`src/rtl/tm_pkg.sv`:
```
// Shared build constants plus the index width and bit-vector helpers used by the
// port scheduler and its round-robin arbiter.
`ifndef TM_DEF_SVH
`define TM_DEF_SVH
`define NUM_PORTS   4
`define BYTE_BUS    8
`define HDR_MAX_LEN 4
`define TRUE        1'b1
`define FALSE       1'b0
`endif

package tm_pkg;

  localparam int NUM_PORTS   = `NUM_PORTS;
  localparam int BYTE_BUS    = `BYTE_BUS;
  localparam int HDR_MAX_LEN = `HDR_MAX_LEN;
  localparam int HDR_W       = BYTE_BUS * HDR_MAX_LEN;
  localparam int PORT_W      = $clog2(NUM_PORTS);

  function automatic logic [NUM_PORTS-1:0] onehot(input logic [PORT_W-1:0] idx);
    onehot      = '0;
    onehot[idx] = `TRUE;
  endfunction

  // Bit i of the result is bit (i + amt) mod NUM_PORTS of v.
  function automatic logic [NUM_PORTS-1:0] rotate_right(input logic [NUM_PORTS-1:0] v,
                                                        input logic [PORT_W-1:0]    amt);
    for (int i = 0; i < NUM_PORTS; i++) begin
      rotate_right[i] = v[(i + int'(amt)) % NUM_PORTS];
    end
  endfunction

endpackage

```
`src/rtl/tm_rr_arbiter.sv`:
```
// Combinational round-robin pick: first set request at or after ptr, searching
// cyclically upward.
module tm_rr_arbiter
  import tm_pkg::*;
(
  input  logic [NUM_PORTS-1:0] req,
  input  logic [PORT_W-1:0]    ptr,
  output logic                 gnt_valid,
  output logic [PORT_W-1:0]    gnt_idx,
  output logic [NUM_PORTS-1:0] gnt_onehot
);

  logic [NUM_PORTS-1:0] rot;
  logic [PORT_W-1:0]    offset;

  assign rot = rotate_right(req, ptr);

  always_comb begin
    offset = '0;
    // Descending scan so the lowest set bit of the rotated vector wins.
    for (int i = NUM_PORTS - 1; i >= 0; i--) begin
      if (rot[i]) begin
        offset = PORT_W'(i);
      end
    end
    gnt_valid  = |req;
    gnt_idx    = PORT_W'((int'(offset) + int'(ptr)) % NUM_PORTS);
    gnt_onehot = gnt_valid ? onehot(gnt_idx) : '0;
  end

endmodule

```
`src/rtl/tm_port_scheduler.sv`:
```
// Egress scheduler: header FIFO with per-entry pending port masks; the head is
// replicated one port per cycle in round-robin order, zero-mask headers are counted.
module tm_port_scheduler
  import tm_pkg::*;
#(
  parameter int DEPTH = 4,
  parameter int CNT_W = 32
) (
  input  logic                       clk,
  input  logic                       rst,
  input  logic                       in_valid,
  output logic                       in_ready,
  input  logic [NUM_PORTS-1:0]       in_out_port,
  input  logic [HDR_W-1:0]           in_pkt_hdr,
  input  logic [NUM_PORTS-1:0]       egress_ready,
  output logic                       out_valid,
  output logic [NUM_PORTS-1:0]       out_port,
  output logic [HDR_W-1:0]           out_pkt_hdr,
  output logic [$clog2(DEPTH):0]     occupancy,
  output logic [CNT_W-1:0]           drop_cnt
);

  localparam int AW    = $clog2(DEPTH);
  localparam int PTR_W = AW + 1;

  logic [HDR_W-1:0]     hdr_mem  [DEPTH];
  logic [NUM_PORTS-1:0] pend_mem [DEPTH];

  logic [PTR_W-1:0]     wr_ptr_reg, rd_ptr_reg;
  logic [PORT_W-1:0]    rr_ptr_reg;
  logic                 out_valid_reg;
  logic [NUM_PORTS-1:0] out_port_reg;
  logic [HDR_W-1:0]     out_hdr_reg;
  logic [CNT_W-1:0]     drop_cnt_reg;

  logic [AW-1:0]        wr_idx, rd_idx;
  logic                 empty, full;
  logic [NUM_PORTS-1:0] head_mask, eligible, remaining;
  logic                 gnt_valid;
  logic [PORT_W-1:0]    gnt_idx;
  logic [NUM_PORTS-1:0] gnt_onehot;
  logic                 accept, push, drop, pop;

  assign wr_idx = wr_ptr_reg[AW-1:0];
  assign rd_idx = rd_ptr_reg[AW-1:0];
  assign empty  = (wr_ptr_reg == rd_ptr_reg);
  assign full   = (wr_ptr_reg[AW] != rd_ptr_reg[AW]) && (wr_idx == rd_idx);

  assign head_mask = pend_mem[rd_idx];
  assign eligible  = empty ? '0 : (head_mask & egress_ready);

  tm_rr_arbiter u_arb (
    .req        (eligible),
    .ptr        (rr_ptr_reg),
    .gnt_valid  (gnt_valid),
    .gnt_idx    (gnt_idx),
    .gnt_onehot (gnt_onehot)
  );

  assign remaining = head_mask & ~gnt_onehot;
  assign pop       = gnt_valid && (remaining == '0);
  assign accept    = in_valid && !full;
  assign push      = accept && (in_out_port != '0);
  assign drop      = accept && (in_out_port == '0);

  // Storage carries no reset: validity is defined by the pointers alone.
  // Push and grant never address the same slot (that needs empty or full).
  always_ff @(posedge clk) begin
    if (push) begin
      hdr_mem[wr_idx]  <= in_pkt_hdr;
      pend_mem[wr_idx] <= in_out_port;
    end
    if (gnt_valid) begin
      pend_mem[rd_idx] <= remaining;
    end
  end

  always_ff @(posedge clk or negedge rst) begin
    if (!rst) begin
      wr_ptr_reg    <= '0;
      rd_ptr_reg    <= '0;
      rr_ptr_reg    <= '0;
      out_valid_reg <= 1'b0;
      out_port_reg  <= '0;
      out_hdr_reg   <= '0;
      drop_cnt_reg  <= '0;
    end else begin
      out_valid_reg <= gnt_valid;
      if (gnt_valid) begin
        out_port_reg <= gnt_onehot;
        out_hdr_reg  <= hdr_mem[rd_idx];
        rr_ptr_reg   <= PORT_W'((int'(gnt_idx) + 1) % NUM_PORTS);
      end
      if (push) begin
        wr_ptr_reg <= wr_ptr_reg + 1'b1;
      end
      if (pop) begin
        rd_ptr_reg <= rd_ptr_reg + 1'b1;
      end
      if (drop && (drop_cnt_reg != '1)) begin
        drop_cnt_reg <= drop_cnt_reg + 1'b1;
      end
    end
  end

  assign in_ready    = !full;
  assign out_valid   = out_valid_reg;
  assign out_port    = out_port_reg;
  assign out_pkt_hdr = out_hdr_reg;
  assign occupancy   = wr_ptr_reg - rd_ptr_reg;
  assign drop_cnt    = drop_cnt_reg;

endmodule

```
`config.mk`:
```
export PLATFORM = asap7
export DESIGN_NAME = tm_port_scheduler
export DESIGN_NICKNAME = d
export VERILOG_FILES = /design/src/rtl/tm_pkg.sv /design/src/rtl/tm_rr_arbiter.sv /design/src/rtl/tm_port_scheduler.sv
export SDC_FILE = /design/constraint.sdc
export NUM_CORES = 1
export LEC_CHECK = 0
export ABC_AREA = 0
export BUFFER_PORTS_ARGS = -buffer_cell BUFx2_ASAP7_75t_R
export CELL_PAD_IN_SITES_DETAIL_PLACEMENT = 1
export CELL_PAD_IN_SITES_GLOBAL_PLACEMENT = 2
export CORE_UTILIZATION = 31
export CORNER = BC
export DETAILED_ROUTE_END_ITERATION = 8
export GPL_TIMING_DRIVEN = 0
export PLACE_DENSITY = 0.69
export SKIP_LAST_GASP = 1
export SLEW_MARGIN = 5
export SYNTH_ARGS = -nofsm -noshare
export SYNTH_HDL_FRONTEND = slang
export SYNTH_SLANG_ARGS = --single-unit
```
`constraint.sdc`:
```
# times in ps, capacitances in fF
create_clock -name clk -period 300 [get_ports clk]
set_input_delay 60 -clock clk [delete_from_list [all_inputs] [get_ports clk]]
set_output_delay 60 -clock clk [all_outputs]
set_load 1 [all_outputs]
```
`asap7_excerpts/config.mk`:
```
# From asap7/config.mk (excerpt)
# The design's config.mk overrides what is set with ?=.
export DONT_USE_CELLS          = *x1p*_ASAP7* *xp*_ASAP7*
export DONT_USE_CELLS          += SDF* ICG*
export MIN_ROUTING_LAYER       ?= M2
export MIN_CLK_ROUTING_LAYER   ?= M4
export MAX_ROUTING_LAYER       ?= M7
```
`asap7_excerpts/tech.lef`:
```
# From asap7/lef/asap7_tech_1x_201209.lef (excerpt)
LAYER M2
  TYPE ROUTING ;
  DIRECTION HORIZONTAL ;
  WIDTH 0.018 ;
  PITCH 0.045 0.036 ;
END M2
LAYER M3
  TYPE ROUTING ;
  DIRECTION VERTICAL ;
  PITCH 0.036 ;
  WIDTH 0.018 ;
END M3
LAYER M4
  TYPE ROUTING ;
  DIRECTION HORIZONTAL ;
  PITCH 0.048 ;
  WIDTH 0.024 ;
END M4
LAYER M5
  TYPE ROUTING ;
  DIRECTION VERTICAL ;
  PITCH 0.048 ;
  WIDTH 0.024 ;
END M5
LAYER M6
  TYPE ROUTING ;
  DIRECTION HORIZONTAL ;
  PITCH 0.064 ;
  WIDTH 0.032 ;
END M6
LAYER M7
  TYPE ROUTING ;
  DIRECTION VERTICAL ;
  PITCH 0.064 ;
  WIDTH 0.032 ;
  TYPE ROUTING ;
  DIRECTION VERTICAL ;
END M7
# From asap7/lef/asap7sc7p5t_28_R_1x_220121a.lef (excerpt)
SITE asap7sc7p5t
  CLASS CORE ;
  SIZE 0.054 BY 0.270 ;
END asap7sc7p5t
```
`asap7_excerpts/setRC.tcl`:
```
# From asap7/setRC.tcl (excerpt)
# Resistance in kohm and capacitance in fF, per um of wire. Final timing uses extracted values instead.
set_layer_rc -layer M2 -resistance 4.62311E-02 -capacitance 1.84542E-01
set_layer_rc -layer M3 -resistance 3.63251E-02 -capacitance 1.53955E-01
set_layer_rc -layer M4 -resistance 2.03083E-02 -capacitance 1.89434E-01
set_layer_rc -layer M5 -resistance 1.93005E-02 -capacitance 1.71593E-01
set_layer_rc -layer M6 -resistance 1.18619E-02 -capacitance 1.76146E-01
set_layer_rc -layer M7 -resistance 1.25311E-02 -capacitance 1.47030E-01
set_wire_rc -signal -resistance 3.23151E-02 -capacitance 1.73323E-01
set_wire_rc -clock -resistance 5.13971E-02 -capacitance 1.44549E-01
```
`asap7_excerpts/cells.lib`:
```
/* Parts of the Liberty data used for synthesis and timing (excerpt, values as in the source).
   Cells: for some kinds of gate, the type with the most total area after synthesis of the first
   run. Some cells of the worst setup path after layout of the first run are included. Delay tables
   are given for some arcs of that path. Where several tables fit an arc's edges, the slowest sets
   its delay; tables that set no delay on this path are left out. All files have the units and
   conditions of the first. Other cells, attributes and tables are omitted. */
/* asap7/lib/NLDM/asap7sc7p5t_AO_RVT_FF_nldm_211120.lib.gz */
library (asap7sc7p5t_AO_RVT_FF_nldm_211120) {
  delay_model : table_lookup;
  capacitive_load_unit (1,ff);
  leakage_power_unit : "1pW";
  time_unit : "1ps";
  voltage_unit : "1V";
  nom_temperature : 0;
  nom_voltage : 0.77;
  operating_conditions (PVT_0P77V_0C) {
    process : 1;
    temperature : 0;
    voltage : 0.77;
  }
  cell (AO21x1_ASAP7_75t_R) {
    area : 0.08748;
    leakage_power () {
      value : 82.0151;
    }
    pin (Y) {
      direction : output;
      function : "(A1 * A2) + (B)";
      max_capacitance : 46.08;
    }
    pin (A1) {
      direction : input;
      capacitance : 0.620008;
    }
    pin (A2) {
      direction : input;
      capacitance : 0.634173;
    }
    pin (B) {
      direction : input;
      capacitance : 0.634463;
    }
  }
}
/* asap7/lib/NLDM/asap7sc7p5t_OA_RVT_FF_nldm_211120.lib.gz */
library (asap7sc7p5t_OA_RVT_FF_nldm_211120) {
  lu_table_template (delay_template_7x7_x1) {
    variable_1 : input_net_transition;
    variable_2 : total_output_net_capacitance;
  }
  cell (OA211x2_ASAP7_75t_R) {
    area : 0.11664;
    leakage_power () {
      value : 109.87;
    }
    pin (Y) {
      direction : output;
      function : "(A1 * B * C) + (A2 * B * C)";
      max_capacitance : 92.16;
    }
    pin (A1) {
      direction : input;
      capacitance : 0.541166;
    }
    pin (A2) {
      direction : input;
      capacitance : 0.570419;
    }
    pin (B) {
      direction : input;
      capacitance : 0.437017;
    }
    pin (C) {
      direction : input;
      capacitance : 0.447261;
    }
  }
  cell (OA221x2_ASAP7_75t_R) {
    area : 0.23328;
    pin (Y) {
      direction : output;
      function : "(A1 * B1 * C) + (A1 * B2 * C) + (A2 * B1 * C) + (A2 * B2 * C)";
      max_capacitance : 92.16;
      timing () {
        related_pin : "C";
        timing_sense : positive_unate;
        timing_type : combinational;
        when : "(A1 * !A2 * B1 * !B2)";
        cell_rise (delay_template_7x7_x1) {
          index_1 ("5, 10, 20, 40, 80, 160, 320");
          index_2 ("1.44, 2.88, 5.76, 11.52, 23.04, 46.08, 92.16");
          values ( \
            "15.5127, 18.1189, 22.5432, 30.531, 45.8646, 76.2578, 136.917", \
            "16.9283, 19.4334, 23.8621, 31.8554, 47.1946, 77.5898, 138.251", \
            "19.4597, 22.0462, 26.4858, 34.4784, 49.8233, 80.2244, 140.891", \
            "22.7228, 25.4336, 29.9933, 38.1114, 53.5207, 83.9228, 144.589", \
            "26.8998, 29.5164, 34.0116, 42.1, 57.679, 88.2859, 148.944", \
            "31.2459, 34.0322, 38.4916, 46.5578, 62.034, 92.631, 153.686", \
            "34.2243, 37.4216, 42.254, 50.4554, 65.8708, 96.3701, 157.135" \
          );
        }
      }
    }
    pin (A1) {
      direction : input;
      capacitance : 0.961795;
    }
    pin (A2) {
      direction : input;
      capacitance : 1.02501;
    }
    pin (B1) {
      direction : input;
      capacitance : 0.942725;
    }
    pin (B2) {
      direction : input;
      capacitance : 1.00898;
    }
    pin (C) {
      direction : input;
      capacitance : 0.985599;
    }
  }
}
/* asap7/lib/NLDM/asap7sc7p5t_SIMPLE_RVT_FF_nldm_211120.lib.gz */
library (asap7sc7p5t_SIMPLE_RVT_FF_nldm_250407) {
  lu_table_template (delay_template_7x7) {
    variable_1 : input_net_transition;
    variable_2 : total_output_net_capacitance;
  }
  cell (NAND2x1_ASAP7_75t_R) {
    area : 0.08748;
    pin (Y) {
      direction : output;
      function : "(!A) + (!B)";
      max_capacitance : 46.08;
      timing () {
        related_pin : "A";
        timing_sense : negative_unate;
        timing_type : combinational;
        cell_rise (delay_template_7x7) {
          index_1 ("5, 10, 20, 40, 80, 160, 320");
          index_2 ("0.72, 1.44, 2.88, 5.76, 11.52, 23.04, 46.08");
          values ( \
            "7.75494, 9.7572, 13.6493, 21.2951, 36.4812, 66.7706, 127.311", \
            "9.39398, 11.4082, 15.3268, 23.0008, 38.2052, 68.507, 129.047", \
            "12.2943, 14.6909, 18.764, 26.4519, 41.6977, 72.0438, 132.584", \
            "16.4925, 19.5726, 24.8797, 33.49, 48.736, 79.0879, 139.679", \
            "22.6271, 26.6672, 33.6571, 44.9163, 62.784, 93.2773, 153.858", \
            "31.9254, 37.2873, 46.4897, 61.2265, 84.8613, 121.191, 182.38", \
            "47.13, 54.009, 65.6682, 85.2453, 116.418, 164.373, 238.201" \
          );
        }
      }
    }
    pin (A) {
      direction : input;
      capacitance : 1.07898;
    }
    pin (B) {
      direction : input;
      capacitance : 1.08055;
    }
  }
  cell (NOR2x1_ASAP7_75t_R) {
    area : 0.08748;
    cell_leakage_power : 45.8729;
    leakage_power () {
      value : 45.8729;
    }
    pin (Y) {
      direction : output;
      function : "(!A * !B)";
      max_capacitance : 46.08;
    }
    pin (A) {
      direction : input;
      capacitance : 1.08944;
    }
    pin (B) {
      direction : input;
      capacitance : 1.10419;
    }
  }
}
/* asap7/lib/NLDM/asap7sc7p5t_SEQ_RVT_FF_nldm_220123.lib */
library (asap7sc7p5t_SEQ_RVT_FF_nldm_220123) {
  lu_table_template (delay_template_7x7) {
    variable_1 : input_net_transition;
    variable_2 : total_output_net_capacitance;
  }
  cell (DFFASRHQNx1_ASAP7_75t_R) {
    area : 0.37908;
    pin (QN) {
      direction : output;
      function : "IQN";
      max_capacitance : 46.08;
      timing () {
        related_pin : "CLK";
        timing_sense : non_unate;
        timing_type : rising_edge;
        cell_fall (delay_template_7x7) {
          index_1 ("5, 10, 20, 40, 80, 160, 320");
          index_2 ("0.72, 1.44, 2.88, 5.76, 11.52, 23.04, 46.08");
          values ( \
            "36.5224, 40.4407, 46.7566, 56.3899, 71.9257, 99.6584, 153.253", \
            "38.0546, 41.9779, 48.2945, 57.9249, 73.4601, 101.169, 154.744", \
            "40.8568, 44.7739, 51.0991, 60.73, 76.2625, 103.966, 157.508", \
            "45.0069, 48.9207, 55.2367, 64.8754, 80.4174, 108.155, 161.747", \
            "50.5199, 54.4289, 60.7485, 70.3828, 85.9414, 113.695, 167.257", \
            "57.7569, 61.6462, 67.9493, 77.5765, 93.1119, 120.851, 174.49", \
            "66.8251, 70.6945, 76.9778, 86.5942, 102.135, 129.85, 183.41" \
          );
        }
      }
    }
    pin (CLK) {
      direction : input;
      capacitance : 0.503152;
    }
    pin (D) {
      direction : input;
      capacitance : 0.623429;
    }
    pin (RESETN) {
      direction : input;
      capacitance : 0.802909;
    }
    pin (SETN) {
      direction : input;
      capacitance : 1.16446;
    }
    ff (IQN,IQNN) {
      clear : "!SETN";
      clocked_on : "CLK";
      next_state : "!D";
      preset : "!RESETN";
    }
  }
  cell (DFFHQNx1_ASAP7_75t_R) {
    area : 0.2916;
    leakage_power () {
      value : 150.698;
    }
    pin (QN) {
      direction : output;
      function : "IQN";
      max_capacitance : 46.08;
    }
    pin (CLK) {
      direction : input;
      capacitance : 0.52201;
    }
    pin (D) {
      direction : input;
      capacitance : 0.62135;
    }
    ff (IQN,IQNN) {
      clocked_on : "CLK";
      next_state : "!D";
    }
  }
}
```
Use of the excerpt's cells after synthesis of the first run --
Cells by type:
- DFFHQNx1 | count 144, area 41.990 um^2
- DFFASRHQNx1 | count 77, area 29.189 um^2
- AO21x1 | count 147, area 12.860 um^2
- NOR2x1 | count 146, area 12.772 um^2
- OA211x2 | count 65, area 7.582 um^2
- NAND2x1 | count 82, area 7.173 um^2
- OA221x2 | count 1, area 0.233 um^2
- types not in the excerpt (34) | count 468, area 39.730 um^2
- total | count 1130, area 151.530 um^2

Slew, load and delay along the final worst setup path of the first run --
Loads are pin plus wire capacitance. Wire resistance can move a delay away from a plain table lookup.
Start of the path: kind reg2reg, clock arrival at the launching flip-flop 61.6 ps
Arc by arc:
- DFFASRHQNx1 | pins CLK to QN, edge in and out rise to fall, input wire delay 0.0 ps, input slew 12.6 ps, fanout 6, load capacitance 5.55 fF, cell delay 57.7 ps
- INVx2 | pins A to Y, edge in and out fall to rise, input wire delay 0.5 ps, input slew 41.0 ps, fanout 4, load capacitance 4.71 fF, cell delay 18.8 ps
- BUFx6f | pins A to Y, edge in and out rise to rise, input wire delay 0.4 ps, input slew 25.0 ps, fanout 7, load capacitance 7.99 fF, cell delay 18.3 ps
- AO211x2 | pins A1 to Y, edge in and out rise to rise, input wire delay 1.5 ps, input slew 13.5 ps, fanout 3, load capacitance 2.39 fF, cell delay 24.7 ps
- AOI211x1 | pins A1 to Y, edge in and out rise to fall, input wire delay 0.2 ps, input slew 12.4 ps, fanout 5, load capacitance 5.28 fF, cell delay 30.8 ps
- NAND2x1 | pins A to Y, edge in and out fall to rise, input wire delay 0.4 ps, input slew 57.4 ps, fanout 2, load capacitance 1.44 fF, cell delay 22.7 ps
- AO32x1 | pins A1 to Y, edge in and out rise to rise, input wire delay 0.1 ps, input slew 24.1 ps, fanout 1, load capacitance 0.79 fF, cell delay 21.5 ps
- BUFx3 | pins A to Y, edge in and out rise to rise, input wire delay 0.1 ps, input slew 10.2 ps, fanout 5, load capacitance 5.70 fF, cell delay 17.3 ps
- OA221x2 | pins C to Y, edge in and out rise to rise, input wire delay 0.2 ps, input slew 15.1 ps, fanout 3, load capacitance 3.22 fF, cell delay 21.0 ps
- AND4x1 | pins D to Y, edge in and out rise to rise, input wire delay 0.8 ps, input slew 14.6 ps, fanout 1, load capacitance 1.12 fF, cell delay 24.2 ps
- XNOR2x2 | pins B to Y, edge in and out rise to rise, input wire delay 0.1 ps, input slew 12.8 ps, fanout 1, load capacitance 0.71 fF, cell delay 21.3 ps
End of the path: data arrival time 344.4 ps, data required time 349.8 ps, slack 5.4 ps

==> run_results.csv, run 1 <==
group,metric,value,unit
clocking,clock_latency,63,ps
placed_design,pre_cts_slack,-47.4,ps
sta,worst_pin_slew,89.9,ps
critical_path,max_stage_delay,58,ps
synthesis,synth_compound_area_frac,0.209,
cells_and_area,drive_above_1_share,0.326,
synthesis,yosysTopAreaCell,"DFFHQNx1",
sta,finalCritPeriodShare,0.982,
synthesis,synth_ff_type,"DFFHQNx1",
cells_and_area,finalNonFillerCells,1547,
clocking,cts_buffers,14,
die,num_rows,81,
die,ios,116,
sta,rsz0062_at_grt,"yes",
placed_design,dpl.hpwl,2670,um
grt,globalRoutem4Util,0.0156,
placed_design,place_inst,1483,
synthesis,synthSimpleGateAreaFrac,0.207,
drt,vias,10546,
grt,grt_pass1_wl,5730,um
drt,drc_errors,0,
placed_design,routabilityCongestion,0.551,
clocking,cts.clk_slew.worst_paths,14,ps
synthesis,synth_cells,1130,
synthesis,syn_area,152,um^2
critical_path,crit_required,350,ps
critical_path,critPathCaptureType,"register",
hold_path,min_path_type,"in2async",
synthesis,yosysTopAreaCellShare,0.277,
grt,top_usage_layer,"M2",
drt,vias_per_cell,6.82,
drt,wl_per_cell,2.50,um
power,vdd_drop_max,10.3,mV
synthesis,synth.distinct_cells,41,
power,power_leakage,103,nW
synthesis,synth_comb_area_leader,"compound AO/OA/AOI/OAI gates",
cells_and_area,multiInputGateArea,69.0,um^2
drt,drt_wl_total,3870,um
synthesis,synthArstFlopShare,0.348,
die,die_h,24.1,um
synthesis,syn_avg_cell_area,0.134,um^2
synthesis,yosys-top-cells-count,"150 x INVx1, 147 x AO21x1, 146 x NOR2x1, 144 x DFFHQNx1, 82 x NAND2x1",
drt,antenna_left,0,
power,power_density,40200,nW/um^2
grt,grt_max_degree,78,
critical_path,critPathArrivalTime,344,ps
synthesis,synth_xor_area_frac,0.0351,
sta,clock_skew,5.46,ps
cells_and_area,nets,1421,
sta,drv_slew,0,
grt,globalRouteOverflowTotal,0,
clocking,htree_levels,1,
placed_design,portBuffers,115,
die,core,482,um^2
synthesis,synthTopCellsByArea,"DFFHQNx1 28%, DFFASRHQNx1 19%, AO21x1 8.5%",
clocking,cts_tree,"built",
grt,grt_use_m2,0.192,
run_status,outcome,"complete, no violations",
sta,fin_crit,295,ps
clocking,cts.sinks,221,
die,die_x,24.1,um
grt,grt_use_m3,0.160,
synthesis,yosys_warnings,1,
synthesis,seq_area_frac_synth,0.470,
die,fp.dieArea,581,um^2
sta,fin_ws,5.38,ps
cells_and_area,largest_reg_flops,128,
critical_path,slowest_stage,"DFFASRHQNx1",
clocking,hold_buffers,0,
grt,grt.total_usage,0.0780,
sta,timing.fmax,3.39,GHz
critical_path,crit_chain,"INVx2, BUFx6f, AO211x2, AOI211x1, NAND2x1, AO32x1, BUFx3, OA221x2, AND4x1, XNOR2x2",
critical_path,critPathMaxFanout,7,
synthesis,yosys.cell_count.top_type,"INVx1",
cells_and_area,nFillCells,2832,
cells_and_area,seqCellArea,71.2,um^2
sta,hold_viol_final,0,
critical_path,path_class,"reg2reg",
run,drv_cap,0,
sta,relSlewSlack,0.719,
cells_and_area,area_growth,18.3,%
synthesis,synthAdderAreaFrac,0.00135,
clocking,cts_buffer_depth,3,
critical_path,startpoint_type,"register",
die,initial_core_util,0.314,
grt,grt_pass1_vias,9850,
drt,initialDrtViolationCount,182,
sta,finalSetupViolations,0,
drt,dr.pass1.iters,4,
power,finalPower,7.20,mW
cells_and_area,diodes,0,
clocking,root_buffer,"BUFx8",
synthesis,ys_ff_latch,221,
[metrics by stage]
step	TNS (ps)	utilization	instance area [um^2]	hold slack [ps]
after global routing	-6.58	0.372	179	4.94
final	0	0.372	179	5.83
after CTS	-4.04	0.366	177	10.3
after global placement	-3280	0.349	168	38.3
after floorplan	-1.55	-	155	36.9
after detailed placement	-3309	0.349	168	38.6
[logic make-up after synthesis]
logic type                 after synthesis
adders and majority gates                1
and+or+nand+nor                        349
AOI/OAI and AO/OA                      303
other                                    1
xor gates and xnor gates                33
buffers and inverters                  222
DFF                                    221
[cell usage in the layout (no fill, tap or decap), types with 2 or more instances in the layout]
cell type	n
BUFx2	161
INVx1	150
AO21x1	147
NOR2x1	146
DFFHQNx1	144
NAND2x1	79
DFFASRHQNx1	77
TIEHIx1	77
OA211x2	65
BUFx3	49
OA21x2	47
OR3x1	43
XNOR2x2	30
AND2x2	29
BUFx16f	14
OR4x1	12
AND3x1	12
OAI21x1	12
BUFx6f	8
AOI21x1	8
BUFx4f	8
OR2x2	6
AOI211x1	5
AO211x2	4
AO32x1	4
NAND2x2	3
AO221x1	3
OR5x1	3
OR3x2	3
BUFx8	3
BUFx12f	2
INVx2	2
AO22x2	2
AND4x1	2
OAI22x1	2
NOR3x1	2
NAND3x1	2
XNOR2x1	2
OR3x4	2
BUFx12	2
[final cells by class]
| cell class | instances | area share |
|---|---|---|
| well taps | 162 | 0.0263 |
| flip-flops and latches | 221 | 0.397 |
| tie cells | 77 | 0.0188 |
| repair buffers | 157 | 0.0713 |
| inverters | 153 | 0.0382 |
| multi-input cells | 686 | 0.385 |
| plain buffers | 67 | 0.0331 |
| clock inverters | 1 | 0.000244 |
| clock buffers | 23 | 0.0302 |
[routing by layer]
metal  routed length (um)  share of wire
M2                   1710           0.44
M3                   1840           0.48
M4                    224          0.058
M5                     90          0.023
M6                      0              0
M7                      0              0
[path summary, 6_finish.rpt]
check / start / endpoint / slack (ps) / depth (start not counted)
min in group clk: in_pkt_hdr[28] / hdr_mem[3][28] / 12 / 2
min reg2reg: out_port[2] / out_port[2] / 38 / 1
max in group asynchronous: rst / out_pkt_hdr[9] / 201 / 3
max: rd_ptr_reg[1] / rd_ptr_reg[1] / 5 / 10
max reg2reg: rd_ptr_reg[1] / rd_ptr_reg[1] / 5 / 10
min: rst / wr_ptr_reg[2] / 6 / 1
[critical path, delay by kind of cell (launching register included)]
family / cells / cell delay [ps]
flops: 1 / 58
xor+xnor: 1 / 21
simple gates: 2 / 47
buf+inv: 3 / 54
compound gates: 4 / 98
[power breakdown]
part | switching, mW | leakage [nW] | total, mW | internal (mW)
clock | 0.404 | 5.23 | 0.894 | 0.491
combinational | 1.86 | 66.9 | 3.94 | 2.07
sequential | 0.357 | 31.2 | 2.37 | 2.01
total | 2.62 | 103 | 7.20 | 4.58
[timing repair]
| item | CTS | global route |
|---|---|---|
| setup endpoints to repair | 194 | 73 |
| pin swaps | 12 | 11 |
| setup buffers | 20 | 20 |
| gates resized for setup | 37 | 16 |
(Power assumes the default switching activity.)
==> inputs of run 2 (changes only) <==
Settings changed: BUFFER_PORTS_ARGS -buffer_cell BUFx2_ASAP7_75t_R to not set, DONT_BUFFER_PORTS set to 1, PLACE_DENSITY 0.69 to 0.66.
==> run_results.csv, run 2 (synthesized netlist as in run 1, its figures left out) <==
group,metric,value,unit
drt,dr.pass1.iters,3,
critical_path,r2r_start,"rd_ptr_reg[1]",
die,die_h,24.1,um
clocking,cts_buffer_depth,3,
clocking,cts.clk_slew.worst_paths,12,ps
power,p_sw_frac,0.370,
clocking,htree_levels,1,
critical_path,critPathCaptureType,"register",
power,finalPower,7.00,mW
cells_and_area,area_growth,13.7,%
cells_and_area,diodes,0,
sta,fin_crit,291,ps
sta,fin_ws,9.27,ps
grt,grt_pass1_vias,9482,
power,seq_power_share,0.338,
critical_path,path_class,"reg2reg",
cells_and_area,nFillCells,2732,
clocking,root_buffer,"BUFx8",
drt,vias,10110,
critical_path,critPathLaunch,"rd_ptr_reg[1]",
sta,finalSetupViolations,0,
run,drv_cap,0,
grt,grt_pass1_wl,5670,um
grt,globalRouteOverflowTotal,0,
sta,finalCritPeriodShare,0.969,
drt,drt_wl_total,3850,um
die,num_rows,81,
drt,antenna_left,0,
cells_and_area,drive_above_1_share,0.279,
die,ios,116,
die,fp.dieArea,581,um^2
clocking,cts_buffers,15,
critical_path,crit_required,354,ps
power,power_leakage,97.5,nW
run_status,outcome,"complete, no violations",
power,switchingPower,2.59,mW
placed_design,portBuffers,0,
grt,grt_max_degree,78,
die,initial_core_util,0.314,
placed_design,dpl.hpwl,2680,um
drt,wl_per_cell,2.64,um
power,clkPwrFrac,0.136,
placed_design,pre_cts_slack,-54.7,ps
hold_path,min_path_type,"in2async",
sta,worst_pin_slew,146,ps
power,power_density,40600,nW/um^2
power,vdd_drop_max,11.7,mV
sta,relSlewSlack,0.543,
critical_path,critPathArrivalTime,345,ps
placed_design,place_area,160,um^2
cells_and_area,nets,1330,
critical_path,critPathMaxFanout,10,
sta,drv_slew,0,
sta,timing.fmax,3.44,GHz
drt,drc_errors,0,
grt,grt.total_usage,0.0782,
drt,initialDrtViolationCount,163,
cells_and_area,largest_reg_flops,128,
clocking,clock_latency,65,ps
sta,clock_skew,6.51,ps
cells_and_area,final_area,172,um^2
drt,vias_per_cell,6.94,
cells_and_area,final_common_cell,"INVx1",
cells_and_area,mostFrequentLayoutCells,"149 x INVx1, 147 x AO21x1, 146 x NOR2x1",
clocking,cts.sinks,221,
power,power.internal,4.41,mW
critical_path,startpoint_type,"register",
power,pwr-share-comb,0.526,
die,core,482,um^2
die,die_x,24.1,um
sta,hold_viol_final,0,
placed_design,routabilityCongestion,0.546,
clocking,cts_tree,"built",
-- run 2: what timing repair did --
item                       in CTS  in global routing
pin swaps                       5                 12
hold endpoints to repair      209                  0
setup endpoints to repair     183                 87
setup buffers                  13                 14
gates cloned                    0                  0
hold buffers                   36                  0
-- run 2: area by class of cell --
class | instances | area [um^2] | area share
buffer | 69 | 5.90 | 0.0343
clock inverter | 3 | 0.598 | 0.00347
tap | 162 | 4.72 | 0.0274
inverter | 153 | 6.81 | 0.0395
clock buffer | 23 | 5.58 | 0.0324
timing repair buffer | 63 | 5.29 | 0.0307
tie | 77 | 3.37 | 0.0195
multi-input combinational | 686 | 68.8 | 0.399
sequential | 221 | 71.2 | 0.413
-- run 2: through the flow --
| step | hold slack, ps | util | TNS [ps] | std cells |
|---|---|---|---|---|
| floorplan | 36.9 | - | -1.55 | 1206 |
| global placement | 38.3 | 0.331 | -3497 | 1368 |
| detailed placement | 38.5 | 0.331 | -3561 | 1368 |
| CTS | 1.48 | 0.354 | -1.02 | 1443 |
| global route | 0.539 | 0.358 | -0.657 | 1457 |
| finish | 1.53 | 0.358 | 0 | 1457 |
-- run 2: power by group through the flow --
| stage | clock network (mW) | logic, mW | registers, mW |
|---|---|---|---|
| detailed placement | 0 | 3.47 | 2.42 |
| global placement | 0 | 3.46 | 2.41 |
| global route | 1.00 | 3.88 | 2.40 |
| CTS | 0.969 | 3.64 | 2.37 |
| finish | 0.954 | 3.68 | 2.37 |
| floorplan | 0 | 3.01 | 2.38 |
-- run 2: worst max-delay path, cell delays in order, from the launching register on --
cell	delay [ps]
DFFASRHQNx1	43
BUFx6f	18
BUFx4f	18
XOR2x2	26
OR3x1	12
BUFx3	16
AND3x2	28
AND3x1	19
BUFx2	28
BUFx4f	26
BUFx3	24
AO21x1	17
-- run 2: final timing paths --
kind                                   to  slack, ps  cells past startpoint
min in group clk           hdr_mem[0][29]         10                      2
hold / removal              rr_ptr_reg[1]          2                      1
hold reg to reg               out_port[2]         38                      1
max in group asynchronous  out_pkt_hdr[8]        251                      1
setup / recovery           hdr_mem[1][30]          9                     11
setup reg to reg           hdr_mem[1][30]          9                     11
-- run 2: layer usage --
| metal | GRT usage | vias to the layer above | part of all wire | wire (um) |
|---|---|---|---|---|
| M1 | - | 3912 | - | - |
| M2 | 0.187 | 5758 | 0.44 | 1680 |
| M3 | 0.160 | 361 | 0.48 | 1840 |
| M4 | 0.0205 | 79 | 0.061 | 236 |
| M5 | 0.0125 | 0 | 0.024 | 91 |
| M6 | 0 | 0 | 0 | 0 |
| M7 | 0 | - | 0 | 0 |
==> inputs of run 3 (changes only) <==
Settings changed: GPL_TIMING_DRIVEN 0 to not set.
==> run_results.csv, run 3 (synthesized netlist as in run 1, its figures left out) <==
group,metric,value,unit
clocking,cts.sinks,221,
critical_path,critPathArrivalTime,230,ps
clocking,cts_buffers,15,
grt,grt_pass1_vias,8976,
drt,drt_wl_total,3330,um
critical_path,critPathCaptureType,"output port",
grt,grt_pass1_wl,5080,um
critical_path,path_class,"reg2out",
placed_design,place_inst,1340,
clocking,clock_latency,64,ps
drt,wl_per_cell,2.37,um
cells_and_area,area_growth,11.4,%
sta,worst_pin_slew,239,ps
die,ios,116,
clocking,cts_tree,"built",
die,fp.dieArea,581,um^2
clocking,root_buffer,"BUFx8",
sta,fin_crit,290,ps
critical_path,max_stage_delay,47,ps
cells_and_area,final_common_cell,"INVx1",
run_status,outcome,"complete, no violations",
critical_path,crit_required,240,ps
power,power_leakage,95.4,nW
power,finalPower,6.73,mW
critical_path,crit_family,"buffers and inverters",
cells_and_area,diodes,0,
sta,hold_ws,1.14,ps
grt,grt_max_degree,78,
cells_and_area,nets,1276,
grt,globalRouteOverflowTotal,0,
critical_path,startpoint_type,"register",
sta,hold_viol_final,0,
sta,timing.fmax,3.45,GHz
critical_path,critPathMaxFanout,38,
cells_and_area,finalNonFillerCells,1403,
die,core,482,um^2
drt,dr.pass1.iters,3,
die,num_rows,81,
drt,vias,9529,
power,power_density,39900,nW/um^2
hold_path,min_path_type,"in2async",
cells_and_area,drive_above_1_share,0.245,
drt,initialDrtViolationCount,189,
sta,finalSetupViolations,0,
placed_design,dpl.hpwl,2180,um
critical_path,crit_chain,"INVx2, BUFx5, NAND2x2, FAx1, INVx1",
power,vdd_drop_max,14.5,mV
die,die_x,24.1,um
sta,finalCritPeriodShare,0.967,
drt,vias_per_cell,6.79,
placed_design,routabilityCongestion,0.517,
run,drv_cap,0,
clocking,htree_levels,1,
cells_and_area,largest_reg_flops,128,
cells_and_area,mostFrequentLayoutCells,"151 x INVx1, 147 x AO21x1, 146 x NOR2x1",
critical_path,cp_num_buf_inv,3,
drt,drc_errors,0,
clocking,cts.clk_slew.worst_paths,13,ps
die,initial_core_util,0.314,
grt,grt.total_usage,0.0680,
clocking,cts_buffer_depth,3,
sta,clock_skew,5.16,ps
sta,relSlewSlack,0.253,
die,die_h,24.1,um
placed_design,portBuffers,0,
cells_and_area,fin_util,0.350,
sta,drv_slew,0,
critical_path,slowest_stage,"DFFASRHQNx1",
drt,antenna_left,0,
## run 3: cell types whose count changed in the layout (fill, tap and decap cells not counted), sizes merged
cell / previous run / this run
BUF: 155 / 96
INV: 155 / 160
## run 3: cell type report
class                      count  area [um^2]
tie                           77         3.37
clock buffer                  18         4.64
timing repair buffer          78         8.59
clock inverter                 8        0.962
tap                          162         4.72
fill                        2690          313
sequential                   221         71.2
inverter                     153         6.75
multi-input combinational    686         68.6
## run 3: path summary, 6_finish.rpt
check                                    start        endpoint  slack (ps)  cells after the start
worst max-delay path             rd_ptr_reg[0]    occupancy[1]          10                      5
worst min-delay path                       rst   rr_ptr_reg[0]           1                      1
worst max register to register   rd_ptr_reg[1]   rd_ptr_reg[2]          10                     10
worst min register to register     out_port[2]     out_port[2]          38                      1
max in group asynchronous                  rst  out_pkt_hdr[5]         246                      1
min in group clk                in_pkt_hdr[27]  hdr_mem[0][27]           6                      3
## run 3: what timing repair did
action	4_1_cts	5_1_grt
pin swaps	0	1
hold buffers	36	0
setup buffers	1	0
endpoints found under the setup margin	2	2
endpoints found under the hold margin	208	0
## run 3: power by group
group          switching (mW)  leakage, nW  internal (mW)
sequential              0.352         31.2           2.01
combinational            1.67         59.0           1.81
clock                   0.438         5.15          0.447
## run 3: per-layer routing
layer | wire length [um] | vias to the layer above | global-route usage
M1 | - | 3804 | -
M2 | 1500 | 5364 | 0.167
M3 | 1540 | 288 | 0.134
M4 | 192 | 71 | 0.0191
M5 | 93 | 2 | 0.0131
M6 | 2 | 0 | 0
M7 | 0 | - | 0
## run 3: per-stage QoR
stage               worst slack [ps]  area [um^2]  setup TNS, ps
global placement                8.66          160              0
finish                          9.99          169              0
detailed placement              6.59          160              0
CTS                            0.801          169              0
global route                   -2.13          169          -2.13
floorplan                      -1.55          155          -1.55
